**src/rtl/hex_entry_pkg.sv**
```systemverilog
// Shared constants and types for the keypad digit-entry stage.
package hex_entry_pkg;

  localparam int unsigned NDIG = 8;
  localparam int unsigned NKEY = 18;

  localparam logic [4:0] KEY_BKSP = 5'd16;
  localparam logic [4:0] KEY_CLR  = 5'd17;
  // Encoder valid flag value meaning "no button pressed".
  localparam logic       KEY_NONE = 1'b0;

  typedef enum logic [1:0] {StIdle, StWait, StHeld} state_e;

endpackage

```
**src/rtl/hex_entry_if.sv**
```systemverilog
// Button inputs and display-side outputs of hex_entry.
interface hex_entry_if;
  import hex_entry_pkg::*;

  logic [20:0]     pb;
  logic [31:0]     digits;
  logic [NDIG-1:0] en;
  logic [3:0]      count;
  logic            full;
  logic            strobe;

  modport master (output pb, input digits, en, count, full, strobe);
  modport slave  (input pb, output digits, en, count, full, strobe);

endinterface

```
**src/rtl/hex_entry_key_encode.sv**
```systemverilog
// key_encode: priority encoder, clear > backspace > highest-index hex key.
module hex_entry_key_encode
  import hex_entry_pkg::*;
(
  input  logic [NKEY-1:0] keys_i,
  output logic            valid_o,
  output logic [4:0]      code_o
);

  always_comb begin
    valid_o = |keys_i;
    code_o  = 5'd0;
    for (int i = 0; i < 16; i++) begin
      if (keys_i[i]) code_o = 5'(i);
    end
    if (keys_i[16]) code_o = KEY_BKSP;
    if (keys_i[17]) code_o = KEY_CLR;
  end

endmodule

```
**src/rtl/hex_entry.sv**
```systemverilog
// Synchronizes and debounces buttons, applies one edit action per press to an
// 8-digit hex register.
module hex_entry
  import hex_entry_pkg::*;
#(
  parameter int unsigned DEBOUNCE = 3
) (
  input logic       hz100,
  input logic       reset,
  hex_entry_if.slave kp
);

  localparam logic [3:0] LastCnt = 4'(DEBOUNCE - 1);

  logic [NKEY-1:0] sync1_q, sync2_q;
  logic            smp_valid;
  logic [4:0]      smp_code;

  state_e     state_q, state_d;
  logic [4:0] code_q, code_d;
  logic [3:0] cnt_q, cnt_d;
  logic       accept;

  logic [31:0] digits_q;
  logic [3:0]  count_q;
  logic        strobe_q;
  logic        unused_pb;

  assign unused_pb = ^kp.pb[20:18];

  always_ff @(posedge hz100 or posedge reset) begin
    if (reset) begin
      sync1_q <= '0;
      sync2_q <= '0;
    end else begin
      sync1_q <= kp.pb[NKEY-1:0];
      sync2_q <= sync1_q;
    end
  end

  hex_entry_key_encode u_key_encode (
    .keys_i (sync2_q),
    .valid_o(smp_valid),
    .code_o (smp_code)
  );

  always_ff @(posedge hz100 or posedge reset) begin
    if (reset) begin
      state_q <= StIdle;
      code_q  <= 5'd0;
      cnt_q   <= 4'd0;
    end else begin
      state_q <= state_d;
      code_q  <= code_d;
      cnt_q   <= cnt_d;
    end
  end

  always_comb begin
    state_d = state_q;
    code_d  = code_q;
    cnt_d   = cnt_q;
    unique case (state_q)
      StIdle: begin
        if (smp_valid != KEY_NONE) begin
          state_d = StWait;
          code_d  = smp_code;
          cnt_d   = 4'd1;
        end
      end
      StWait: begin
        if (smp_valid == KEY_NONE) begin
          state_d = StIdle;
        end else if (smp_code != code_q) begin
          code_d = smp_code;
          cnt_d  = 4'd1;
        end else if (cnt_q == LastCnt) begin
          state_d = StHeld;
        end else begin
          cnt_d = cnt_q + 4'd1;
        end
      end
      StHeld: begin
        // Only a full release re-arms; key changes while held are ignored.
        if (smp_valid == KEY_NONE) state_d = StIdle;
      end
      default: state_d = StIdle;
    endcase
  end

  always_comb begin
    accept = (state_q == StWait) && (smp_valid != KEY_NONE) &&
             (smp_code == code_q) && (cnt_q == LastCnt);
  end

  always_ff @(posedge hz100 or posedge reset) begin
    if (reset) begin
      digits_q <= 32'd0;
      count_q  <= 4'd0;
      strobe_q <= 1'b0;
    end else begin
      strobe_q <= accept;
      if (accept) begin
        if (code_q == KEY_CLR) begin
          digits_q <= 32'd0;
          count_q  <= 4'd0;
        end else if (code_q == KEY_BKSP) begin
          if (count_q != 4'd0) begin
            digits_q <= {4'h0, digits_q[31:4]};
            count_q  <= count_q - 4'd1;
          end
        end else if (count_q < 4'(NDIG)) begin
          digits_q <= {digits_q[27:0], code_q[3:0]};
          count_q  <= count_q + 4'd1;
        end
      end
    end
  end

  always_comb begin
    kp.en = '0;
    for (int i = 0; i < NDIG; i++) begin
      kp.en[i] = (4'(i) < count_q);
    end
  end

  assign kp.digits = digits_q;
  assign kp.count  = count_q;
  assign kp.full   = (count_q == 4'(NDIG));
  assign kp.strobe = strobe_q;

endmodule

```
**src/flat_wrapper.sv**
```systemverilog
// flat-port wrapper written by rule: the top's interface ports become plain ports
module hex_entry_flat import hex_entry_pkg::*;
#(
  parameter int unsigned DEBOUNCE = 3
)
  (hz100, reset, kp_pb, kp_digits, kp_en, kp_count, kp_full, kp_strobe);
  hex_entry_if kp_i ();
  input logic hz100;
  input logic reset;
  input wire logic [$bits(kp_i.pb)-1:0] kp_pb;
  output wire logic [$bits(kp_i.digits)-1:0] kp_digits;
  output wire logic [$bits(kp_i.en)-1:0] kp_en;
  output wire logic [$bits(kp_i.count)-1:0] kp_count;
  output wire logic [$bits(kp_i.full)-1:0] kp_full;
  output wire logic [$bits(kp_i.strobe)-1:0] kp_strobe;
  assign kp_i.pb = kp_pb;
  assign kp_digits = kp_i.digits;
  assign kp_en = kp_i.en;
  assign kp_count = kp_i.count;
  assign kp_full = kp_i.full;
  assign kp_strobe = kp_i.strobe;
  hex_entry #(.DEBOUNCE(DEBOUNCE)) u_core (.hz100(hz100), .reset(reset), .kp(kp_i));
endmodule
```
**config.mk**
```make
export PLATFORM = ihp-sg13g2
export DESIGN_NAME = hex_entry_flat
export DESIGN_NICKNAME = d
export VERILOG_FILES = /design/src/rtl/hex_entry_pkg.sv /design/src/rtl/hex_entry_if.sv /design/src/rtl/hex_entry_key_encode.sv /design/src/rtl/hex_entry.sv /design/src/flat_wrapper.sv
export SDC_FILE = /design/constraint.sdc
export NUM_CORES = 1
export LEC_CHECK = 0
export BUFFER_PORTS_ARGS = -buffer_cell sg13g2_buf_1
export CAP_MARGIN = 25
export CORE_AREA = 18 18 132 135
export CTS_CLUSTER_DIAMETER = 60
export DETAILED_ROUTE_END_ITERATION = 8
export DIE_AREA = 0 0 150 153
export PLACE_DENSITY = 0.91
export SYNTH_ARGS = -nofsm -noshare
export SYNTH_HDL_FRONTEND = slang
export SYNTH_HIERARCHICAL = 1
export SYNTH_SLANG_ARGS = --single-unit
```
**constraint.sdc**
```tcl
create_clock -name hz100 -period 3.3 [get_ports hz100]
set_clock_uncertainty 0.15 [all_clocks]
set_input_delay 0.825 -clock hz100 [delete_from_list [all_inputs] [get_ports hz100]]
set_output_delay 0.825 -clock hz100 [all_outputs]
set_load 0.01 [all_outputs]
```
==> impl_metrics.tcl, run 1 <==
set metrics [dict create \
    worstPathMaxFanout 8 \
    worst-path-stages 11 \
    status "complete, but fails checks" \
    fmax_mhz 443 \
    dp_hpwl_mm 8.67 \
    drv_cap 0 \
    crit_type "reg -> reg" \
    cts-root-buf "buf_4" \
    post-route-period-util_pct 68.4 \
    routed_wl_mm 11.9 \
    cts_resized 0 \
    crit_family "simple AND/OR/NAND/NOR gates" \
    critPathArrivalTime_ns 2.31 \
    synth_cell_types 30 \
    slew_headroom_pct 82.8 \
    hold_ws_ns 0.0418 \
    grt_pass1_wl_mm 19.0 \
    ctsHoldBuffers 0 \
    via_count 2955 \
    rows 30 \
    clock_sinks 84 \
    fin_setup_tns_ns 0 \
    switching_power_uw 326 \
    intPower_mw 1.79 \
    n_fill_cell 634 \
    rsz0062_at_grt "no" \
    h-tree-depth 4 \
    hold_violations 0 \
    multi_input_area_um2 2550 \
    antenna_cells 0 \
    worstSetupStartpointType "flip-flop" \
    synth_area_um2 7040 \
    p_leak_nw 360 \
    synthesis.nets 380 \
    drive_gt1_share_pct 4.73 \
    slowest_delay_ns 0.29 \
    maxSlewViolCount 0 \
    reg2reg_depth 11 \
    io_pins 69 \
    fp.coreArea_um2 12900 \
    yosys_register_bits 84 \
    grt_max_degree 17 \
    required_ns 3.36 \
    violations "fanout limit" \
    crit_path_end_kind "flip-flop" \
    syn2layout_area_growth_pct 12.5 \
    nets 478 \
    die_area_um2 23000 \
    dr.pass1.iters 5 \
    path_cells "nor2b_1 > nor4_1 > nand2_1 > o21ai_1 > xnor2_1 > nand2_1 > nor4_2 > nand2_2 > buf_1 > buf_1 > mux2_1" \
    clk_latency_ns 0.33 \
    fanout_violations 1 \
    start_util_pct 54.6 \
    pre_cts_ws_ns 1.09 \
    clkPwrFrac_pct 29.8 \
    cts_setup_buffers 0 \
    path_clk_slew_ns 0.03 \
    wl_per_cell_um 25.6 \
    wl_metal4_um 738 \
    hold_depth 0 \
    power_frac_seq_pct 66.1 \
    seq_area_frac_synth_pct 58.5 \
    die-width_um 150 \
    yosysWarnings 5 \
    antenna_found_initial 0 \
    setup_viol 0 \
    fin_ws_ns 1.04 \
    crit_buf_inv 2 \
    vdd_ir_drop_max_mv 4.19 \
    combPwrFrac_pct 4.1 \
    drcViolationCount 0 \
    numCtsBuffers 17 \
    overflow 0 \
    grt_pass1_vias 2900 \
    synth_area_per_cell_um2 19.7 \
    dr_wl_metal3_mm 4.73 \
    wl_metal2_mm 6.43 \
    seq_area_um2 4120 \
    io_buffers 65 \
    clk_path_buf_depth 2 \
    cts_tree "built" \
    worst_slew_pin_slew_ns 0.430 \
    cellPowerDensity_nw_per_um2 267 \
    critPathSlowestCell "nor4_2" \
    drt-initial-drc-count 173 \
    syn_inst 357 \
    period_needed_ns 2.26 \
    nWellTaps 0 \
    synth_ff_type "dfrbpq_1" \
    place_congestion 0.500 \
    worst_hold_path_type "reg -> reg" \
    die_y_um 153 \
    track_usage_pct 7.27 \
    regToRegSetupSlack_ns 1.04 \
    netSwitchingFraction_pct 15.4 \
    vias_per_cell 6.35 \
    ant_nets 0 \
]
## sequential cells by signal (all words and copies together) (netlist names)
signal            flops
u_core/sync2_q       18
u_core/kp.strobe      1
u_core/kp.count       4
u_core/cnt_q          4
u_core/sync1_q       18
u_core/code_q         5
u_core/state_q        2
u_core/kp.digits     32
## placed cells by master (no fill, tap or decap), types with 4 or more instances in the layout
cell / instances
inv_1: 27
and2_1: 8
nand4_1: 4
buf_8: 16
nor4_1: 7
nor3_1: 6
a21o_1: 6
nand2_1: 61
or2_1: 4
nand2b_1: 7
buf_1: 98
xnor2_1: 5
mux2_1: 40
nand3b_1: 4
nand3_1: 7
a21oi_1: 13
dfrbpq_1: 84
nor2_1: 13
o21ai_1: 38
## metal layers
| metal | part of all wire [%] | up-vias | track usage (%) |
|---|---|---|---|
| Metal4 | 6.2 | 2 | 0.214 |
| Metal2 | 54 | 1306 | 19.9 |
| Metal3 | 40 | 145 | 9.95 |
| Metal5 | 0.042 | - | 0 |
| Metal1 | - | 1502 | - |
## synthesized netlist by cell type (all sizes together), types with 6 or more instances
| cell type | number | area [µm²] |
|---|---|---|
| dfrbpq | 84 | 4120 |
| nand2 | 62 | 454 |
| mux2 | 40 | 726 |
| o21ai | 38 | 345 |
| buf | 19 | 292 |
| inv | 15 | 81.6 |
| a21oi | 13 | 118 |
| nor2 | 13 | 94.3 |
| nor4 | 9 | 120 |
| and2 | 8 | 72.6 |
| nand2b | 7 | 63.5 |
| nand3 | 7 | 63.5 |
| nor3 | 7 | 70.8 |
| a21o | 6 | 76.2 |
## layout make-up
type	instances	share of cell area (%)
Timing Repair Buffer	98	8.99
Inverter	15	1.03
Clock buffer	17	4.95
Multi-Input combinational cell	239	32.2
Clock inverter	12	0.825
Sequential cell	84	52.0
## kinds of logic after synthesis
kind of cell,after synthesis,synth area share [%]
AO/OA/AOI/OAI,63,8.74
XOR/XNOR,5,1.03
buffers and inverters,34,5.31
flip-flops,84,58.5
multiplexers,40,10.3
AND/OR/NAND/NOR,131,16.1
## final timing paths
kind,start,to
max in group asynchronous,reset,u_core/cnt_q[2]$_DFFE_PP0P_
hold / removal,u_core/sync1_q[9]$_DFF_PP0_,u_core/sync2_q[9]$_DFF_PP0_
min in group asynchronous,reset,u_core/sync1_q[13]$_DFF_PP0_
setup reg to reg,u_core/sync2_q[10]$_DFF_PP0_,u_core/kp.digits[21]$_DFFE_PP0P_
hold reg to reg,u_core/sync1_q[9]$_DFF_PP0_,u_core/sync2_q[9]$_DFF_PP0_
setup / recovery,u_core/sync2_q[10]$_DFF_PP0_,u_core/kp.digits[21]$_DFFE_PP0P_
## power groups by stage
| stage | Sequential, mW | Combinational (mW) | Clock, mW |
|---|---|---|---|
| 6_report | 1.40 | 0.0858 | 0.632 |
| 3_3_place_gp | 1.41 | 0.0794 | 0 |
| 3_5_place_dp | 1.41 | 0.0844 | 0 |
| 2_1_floorplan | 1.41 | 0.0592 | 0 |
| 5_1_grt | 1.40 | 0.0956 | 0.684 |
| 4_1_cts | 1.40 | 0.0854 | 0.645 |
## through the flow
| stage | power [mW] | cell area, µm² | utilization (%) | cells |
|---|---|---|---|---|
| 6_report | 2.12 | 7910 | 61.4 | 465 |
| 5_1_grt | 2.18 | 7910 | 61.4 | 465 |
| 4_1_cts | 2.13 | 7910 | 61.4 | 465 |
| 3_5_place_dp | 1.50 | 7460 | 57.8 | 436 |
| 3_3_place_gp | 1.49 | 7460 | 57.8 | 436 |
| 2_1_floorplan | 1.47 | 7040 | - | 357 |
Power figures use the tool's default switching activity.
==> run 2: changes to the inputs <==
- ABC_AREA: default -> 1
- CORE_AREA: 18 18 132 135 -> 18 18 138 141
- DIE_AREA: 0 0 150 153 -> 0 0 156 159
- PLACE_DENSITY: 0.91 -> 0.88
- clock period: 3.3 -> 2 ns (I/O delays scaled with it)
==> run 2 against run 1 <==
  * The run still ends with fanout limit unresolved
  * Largest cell class unchanged
  * Wire length grew 8.0%
  * Total power grew 80%
  * Worst hold slack lost 0.00055 ns
  * First-iteration DRC count grew 55%
  * Flip-flop and latch count is the same
  * Core utilization shrank 3.6 points
  * Sequential power grew 69%
  * Combinational power grew to 4.2 times the previous value
  * Fmax grew 17%
  * Via count grew 6.4%
  * Sequential share of layout area shrank 2.7 points
  * Largest power group unchanged
  * Non-clock buffer count grew 16
==> impl_metrics.tcl, run 2 <==
set metrics [dict create \
    clk_path_buf_depth 2 \
    status "complete, but fails checks" \
    drv_cap 0 \
    antenna_found_initial 0 \
    largest_reg_flops 32 \
    multi_input_area_um2 2580 \
    antenna_cells 0 \
    die_y_um 159 \
    rsz0062_at_grt "yes" \
    dr.pass1.iters 4 \
    fmax_mhz 519 \
    vdd_ir_drop_max_mv 4.18 \
    syn_inst 402 \
    layout_commonest_cell "buf_1" \
    synthTopCellsByArea "dfrbpq_1, nand2_1, nand2b_2, nand2_2, a22oi_1" \
    worst_hold_path_type "reg -> reg" \
    yosys_register_bits 84 \
    path_clk_slew_ns 0.04 \
    grt_max_degree 17 \
    path_common_cell "nand3_1" \
    io_pins 69 \
    numCtsBuffers 17 \
    wl_per_cell_um 24.2 \
    io_buffers 65 \
    fanout_violations 1 \
    maxSlewViolCount 0 \
    h-tree-depth 4 \
    drcViolationCount 0 \
    yosysWarnings 5 \
    period_needed_ns 1.93 \
    hold_violations 0 \
    syn2layout_area_growth_pct 16.1 \
    nWellTaps 0 \
    via_count 3144 \
    critPathSlowestCell "dfrbpq_2" \
    cellPowerDensity_nw_per_um2 455 \
    synth_top_area_share_pct 57.2 \
    finalPower_mw 3.80 \
    ant_nets 0 \
    cts-root-buf "buf_4" \
    synth_cell_types 32 \
    path_cells "inv_8 > nand2_2 > o21ai_1 > nand3_1 > nand3_1 > nand3_1 > a21oi_2 > xnor2_1 > buf_1 > and2_1 > nand3_1 > nor3_2 > buf_8 > buf_2 > nand2b_1 > nand2_1" \
    rows 32 \
    synth_area_um2 7190 \
    vias_per_cell 5.92 \
    die-width_um 156 \
    dp_hpwl_mm 9.29 \
    ys_top_cells_by_count "nand2_1, dfrbpq_1, inv_1, nor2_1, nand2_2" \
    slowest_delay_ns 0.20 \
    p_leak_nw 437 \
    pre_cts_ws_ns 0.0610 \
    fin_ws_ns 0.0743 \
    synth_ff_type "dfrbpq_1" \
    worst_slew_pin_slew_ns 0.248 \
    clock_sinks 84 \
    post-route-period-util_pct 96.3 \
    ctsHoldBuffers 0 \
    slew_headroom_pct 90.1 \
    violations "fanout limit" \
    drive_gt1_share_pct 19.6 \
    nets 544 \
    seq_area_frac_synth_pct 57.2 \
    drt-initial-drc-count 269 \
    crit_path_end_kind "flip-flop" \
    fp.coreArea_um2 14500 \
    start_util_pct 49.8 \
    seq_area_um2 4120 \
    synthesis.nets 425 \
    hold_ws_ns 0.0413 \
    track_usage_pct 7.11 \
    overflow 0 \
    setup_viol 0 \
    die_area_um2 24800 \
    grt_pass1_vias 3118 \
    regToRegSetupSlack_ns 0.07 \
    worstPathMaxFanout 6 \
    fin_setup_tns_ns 0 \
    cts_tree "built" \
    place_congestion 0.482 \
    required_ns 2.06 \
    critPathArrivalTime_ns 1.99 \
    finalNonFillerCells 531 \
    synth_area_per_cell_um2 17.9 \
    grt_pass1_wl_mm 20.3 \
    layout_common_cells "buf_1, nand2_1, dfrbpq_1" \
    yosys.area.top_type "dfrbpq_1" \
    n_fill_cell 741 \
    worstSetupStartpointType "flip-flop" \
    dp.cells 493 \
    crit_type "reg -> reg" \
    routed_wl_mm 12.8 \
    clk_latency_ns 0.33 \
    yosysMostFrequentCell "nand2_1" \
]
## run 2: path summary, 6_finish.rpt
path / startpoint / cells past startpoint / end
worst max register to register: u_core/sync2_q[5]$_DFF_PP0_ / 16 / u_core/kp.digits[26]$_DFFE_PP0P_
worst min-delay path: u_core/sync1_q[11]$_DFF_PP0_ / 0 / u_core/sync2_q[11]$_DFF_PP0_
max in group asynchronous: reset / 4 / u_core/kp.digits[27]$_DFFE_PP0P_
min in group asynchronous: reset / 3 / u_core/sync1_q[13]$_DFF_PP0_
worst min register to register: u_core/sync1_q[11]$_DFF_PP0_ / 0 / u_core/sync2_q[11]$_DFF_PP0_
worst max-delay path: u_core/sync2_q[5]$_DFF_PP0_ / 16 / u_core/kp.digits[26]$_DFFE_PP0P_
## run 2: critical path, delay by kind of cell (launching register included)
family / cells / cell delay [ns]
AND/OR/NAND/NOR: 9 / 0.77
buffers and inverters: 4 / 0.35
AO/OA/AOI/OAI: 2 / 0.22
flip-flops: 1 / 0.20
XOR/XNOR: 1 / 0.13
## run 2: final cells by class
class / instances / area share, %
Clock inverter: 12 / 0.782
Timing Repair Buffer: 114 / 11.8
Clock buffer: 17 / 4.69
Inverter: 33 / 2.52
Sequential cell: 84 / 49.3
Multi-Input combinational cell: 271 / 30.9
## run 2: where the power goes
group	switching, mW	internal, mW
Clock	0.446	0.621
Combinational	0.237	0.120
Sequential	0.0395	2.34
Total	0.723	3.08
## run 2: through the flow
step	cell area (µm²)	util (%)
finish	8360	57.8
global route	8360	57.8
CTS	8110	56.1
detailed placement	7650	52.9
global placement	7650	52.9
floorplan	7200	-
## run 2: what timing repair did
action | 4_1_cts | 5_1_grt
setup buffers | 0 | 9
gates resized for setup | 0 | 28
endpoints found under the setup margin | 0 | 37
## run 2: logic make-up (layout without fill, tap and decap cells)
logic type | after synthesis | count (layout) | synth area share [%]
simple gates | 218 | 218 | 27.4
flops | 84 | 84 | 57.2
buf+inv | 47 | 176 | 7.47
compound gates | 46 | 46 | 6.55
xor+xnor | 7 | 7 | 1.41
## run 2: per-layer routing
layer | global-route usage [%] | wire length (µm)
Metal2 | 19.5 | 7130
Metal3 | 9.93 | 5000
Metal4 | 0 | 700
Metal5 | 0 | 19
==> run 3: changes to the inputs <==
- MAX_ROUTING_LAYER: default -> Metal4
==> run 3 against run 2 <==
  * The flow still finishes with violations (fanout limit)
  * Flip-flop and latch count stayed put
  * Clock power hardly changed
  * Worst setup slack better by 0.012 ns
  * Sequential power hardly changed
  * Critical path type unchanged
  * Largest cell class unchanged
==> impl_metrics.tcl, run 3 (synthesis results as in run 2) <==
set metrics [dict create \
    status "complete, but fails checks" \
    violations "fanout limit" \
    clock_sinks 84 \
    fp.coreArea_um2 14500 \
    post-route-period-util_pct 95.7 \
    layout_commonest_cell "buf_1" \
    setup_viol 0 \
    fin_setup_tns_ns 0 \
    nets 544 \
    rows 32 \
    track_usage_pct 9.80 \
    hold_ws_ns 0.0407 \
    place_area_um2 7650 \
    maxSlewViolCount 0 \
    drv_cap 0 \
    antenna_cells 0 \
    largest_reg_flops 32 \
    grt_pass1_vias 3131 \
    antenna_found_initial 0 \
    cellPowerDensity_nw_per_um2 455 \
    fin_util_pct 57.8 \
    die-width_um 156 \
    critPathArrivalTime_ns 1.98 \
    required_ns 2.07 \
    crit_path_end_kind "flip-flop" \
    drive_gt1_share_pct 19.8 \
    via_count 3198 \
    syn2layout_area_growth_pct 16.2 \
    fin_ws_ns 0.0863 \
    nWellTaps 0 \
    worstSetupStartpointType "flip-flop" \
    crit_type "reg -> reg" \
    cts-root-buf "buf_4" \
    n_fill_cell 740 \
    hold_violations 0 \
    rsz0062_at_grt "yes" \
    fmax_mhz 523 \
    path_clk_slew_ns 0.04 \
    drt-initial-drc-count 209 \
    period_needed_ns 1.91 \
    multi_input_area_um2 2590 \
    start_util_pct 49.8 \
    ctsHoldBuffers 0 \
    final_area_um2 8360 \
    h-tree-depth 4 \
    die_area_um2 24800 \
    cts_tree "built" \
    seq_area_um2 4120 \
    p_leak_nw 437 \
    finalNonFillerCells 531 \
    clk_latency_ns 0.33 \
    dp_hpwl_mm 9.29 \
    finalPower_mw 3.81 \
    fanout_violations 1 \
    worst_slew_pin_slew_ns 0.239 \
    vdd_ir_drop_max_mv 4.21 \
    numCtsBuffers 17 \
    slew_headroom_pct 90.5 \
    die_y_um 159 \
    place_congestion 0.595 \
    drcViolationCount 0 \
    grt_max_degree 17 \
    grt_pass1_wl_mm 20.4 \
    routed_wl_mm 12.9 \
    wl_per_cell_um 24.2 \
    io_buffers 65 \
    overflow 0 \
    vias_per_cell 6.02 \
    worst_hold_path_type "reg -> reg" \
    worstPathMaxFanout 6 \
    dp.cells 493 \
    layout_common_cells "buf_1, nand2_1, dfrbpq_1" \
    clk_path_buf_depth 2 \
    dr.pass1.iters 5 \
    io_pins 69 \
    ant_nets 0 \
    pre_cts_ws_ns 0.0610 \
]
run 3: power breakdown:
part	total [mW]	switching, mW	internal (mW)
Combinational	0.358	0.238	0.120
Sequential	2.37	0.0389	2.34
Clock	1.07	0.451	0.621
Total	3.81	0.729	3.08
run 3: final timing paths:
check                                                  start                                to  slack (ns)  depth (start not counted)
worst max-delay path             u_core/sync2_q[5]$_DFF_PP0_  u_core/kp.digits[26]$_DFFE_PP0P_        0.09                         16
worst min-delay path            u_core/sync1_q[15]$_DFF_PP0_      u_core/sync2_q[15]$_DFF_PP0_        0.04                          0
worst max register to register   u_core/sync2_q[5]$_DFF_PP0_  u_core/kp.digits[26]$_DFFE_PP0P_        0.09                         16
worst min register to register  u_core/sync1_q[15]$_DFF_PP0_      u_core/sync2_q[15]$_DFF_PP0_        0.04                          0
max in group asynchronous                              reset  u_core/kp.digits[30]$_DFFE_PP0P_        0.94                          4
min in group asynchronous                              reset      u_core/sync1_q[13]$_DFF_PP0_        0.40                          3
run 3: area by class of cell:
type	instances	share of cell area, %
clock buffer	17	4.69
clock inverter	12	0.781
inverter	33	2.52
multi-input combinational	271	31.0
sequential	84	49.3
timing repair buffer	114	11.8
run 3: what timing repair did:
action,CTS,global route
endpoints found under the setup margin,0,37
setup buffers,0,9
hold endpoints to repair,0,0
resized for setup,0,29
run 3: worst max-delay path, cell delays in order (launching register included):
cell	delay [ns]
dfrbpq_2	0.20
inv_8	0.03
nand2_2	0.05
o21ai_1	0.11
nand3_1	0.10
nand3_1	0.06
nand3_1	0.09
a21oi_2	0.11
xnor2_1	0.13
buf_1	0.10
and2_1	0.11
nand3_1	0.12
nor3_2	0.13
buf_8	0.13
buf_2	0.09
nand2b_1	0.06
nand2_1	0.04
run 3: per-layer routing:
metal	global-route usage (%)	wire length (µm)	up-vias
Metal1	-	-	1608
Metal2	19.3	7130	1456
Metal3	10.0	5020	134
Metal4	0	698	0
Metal5	-	0	-
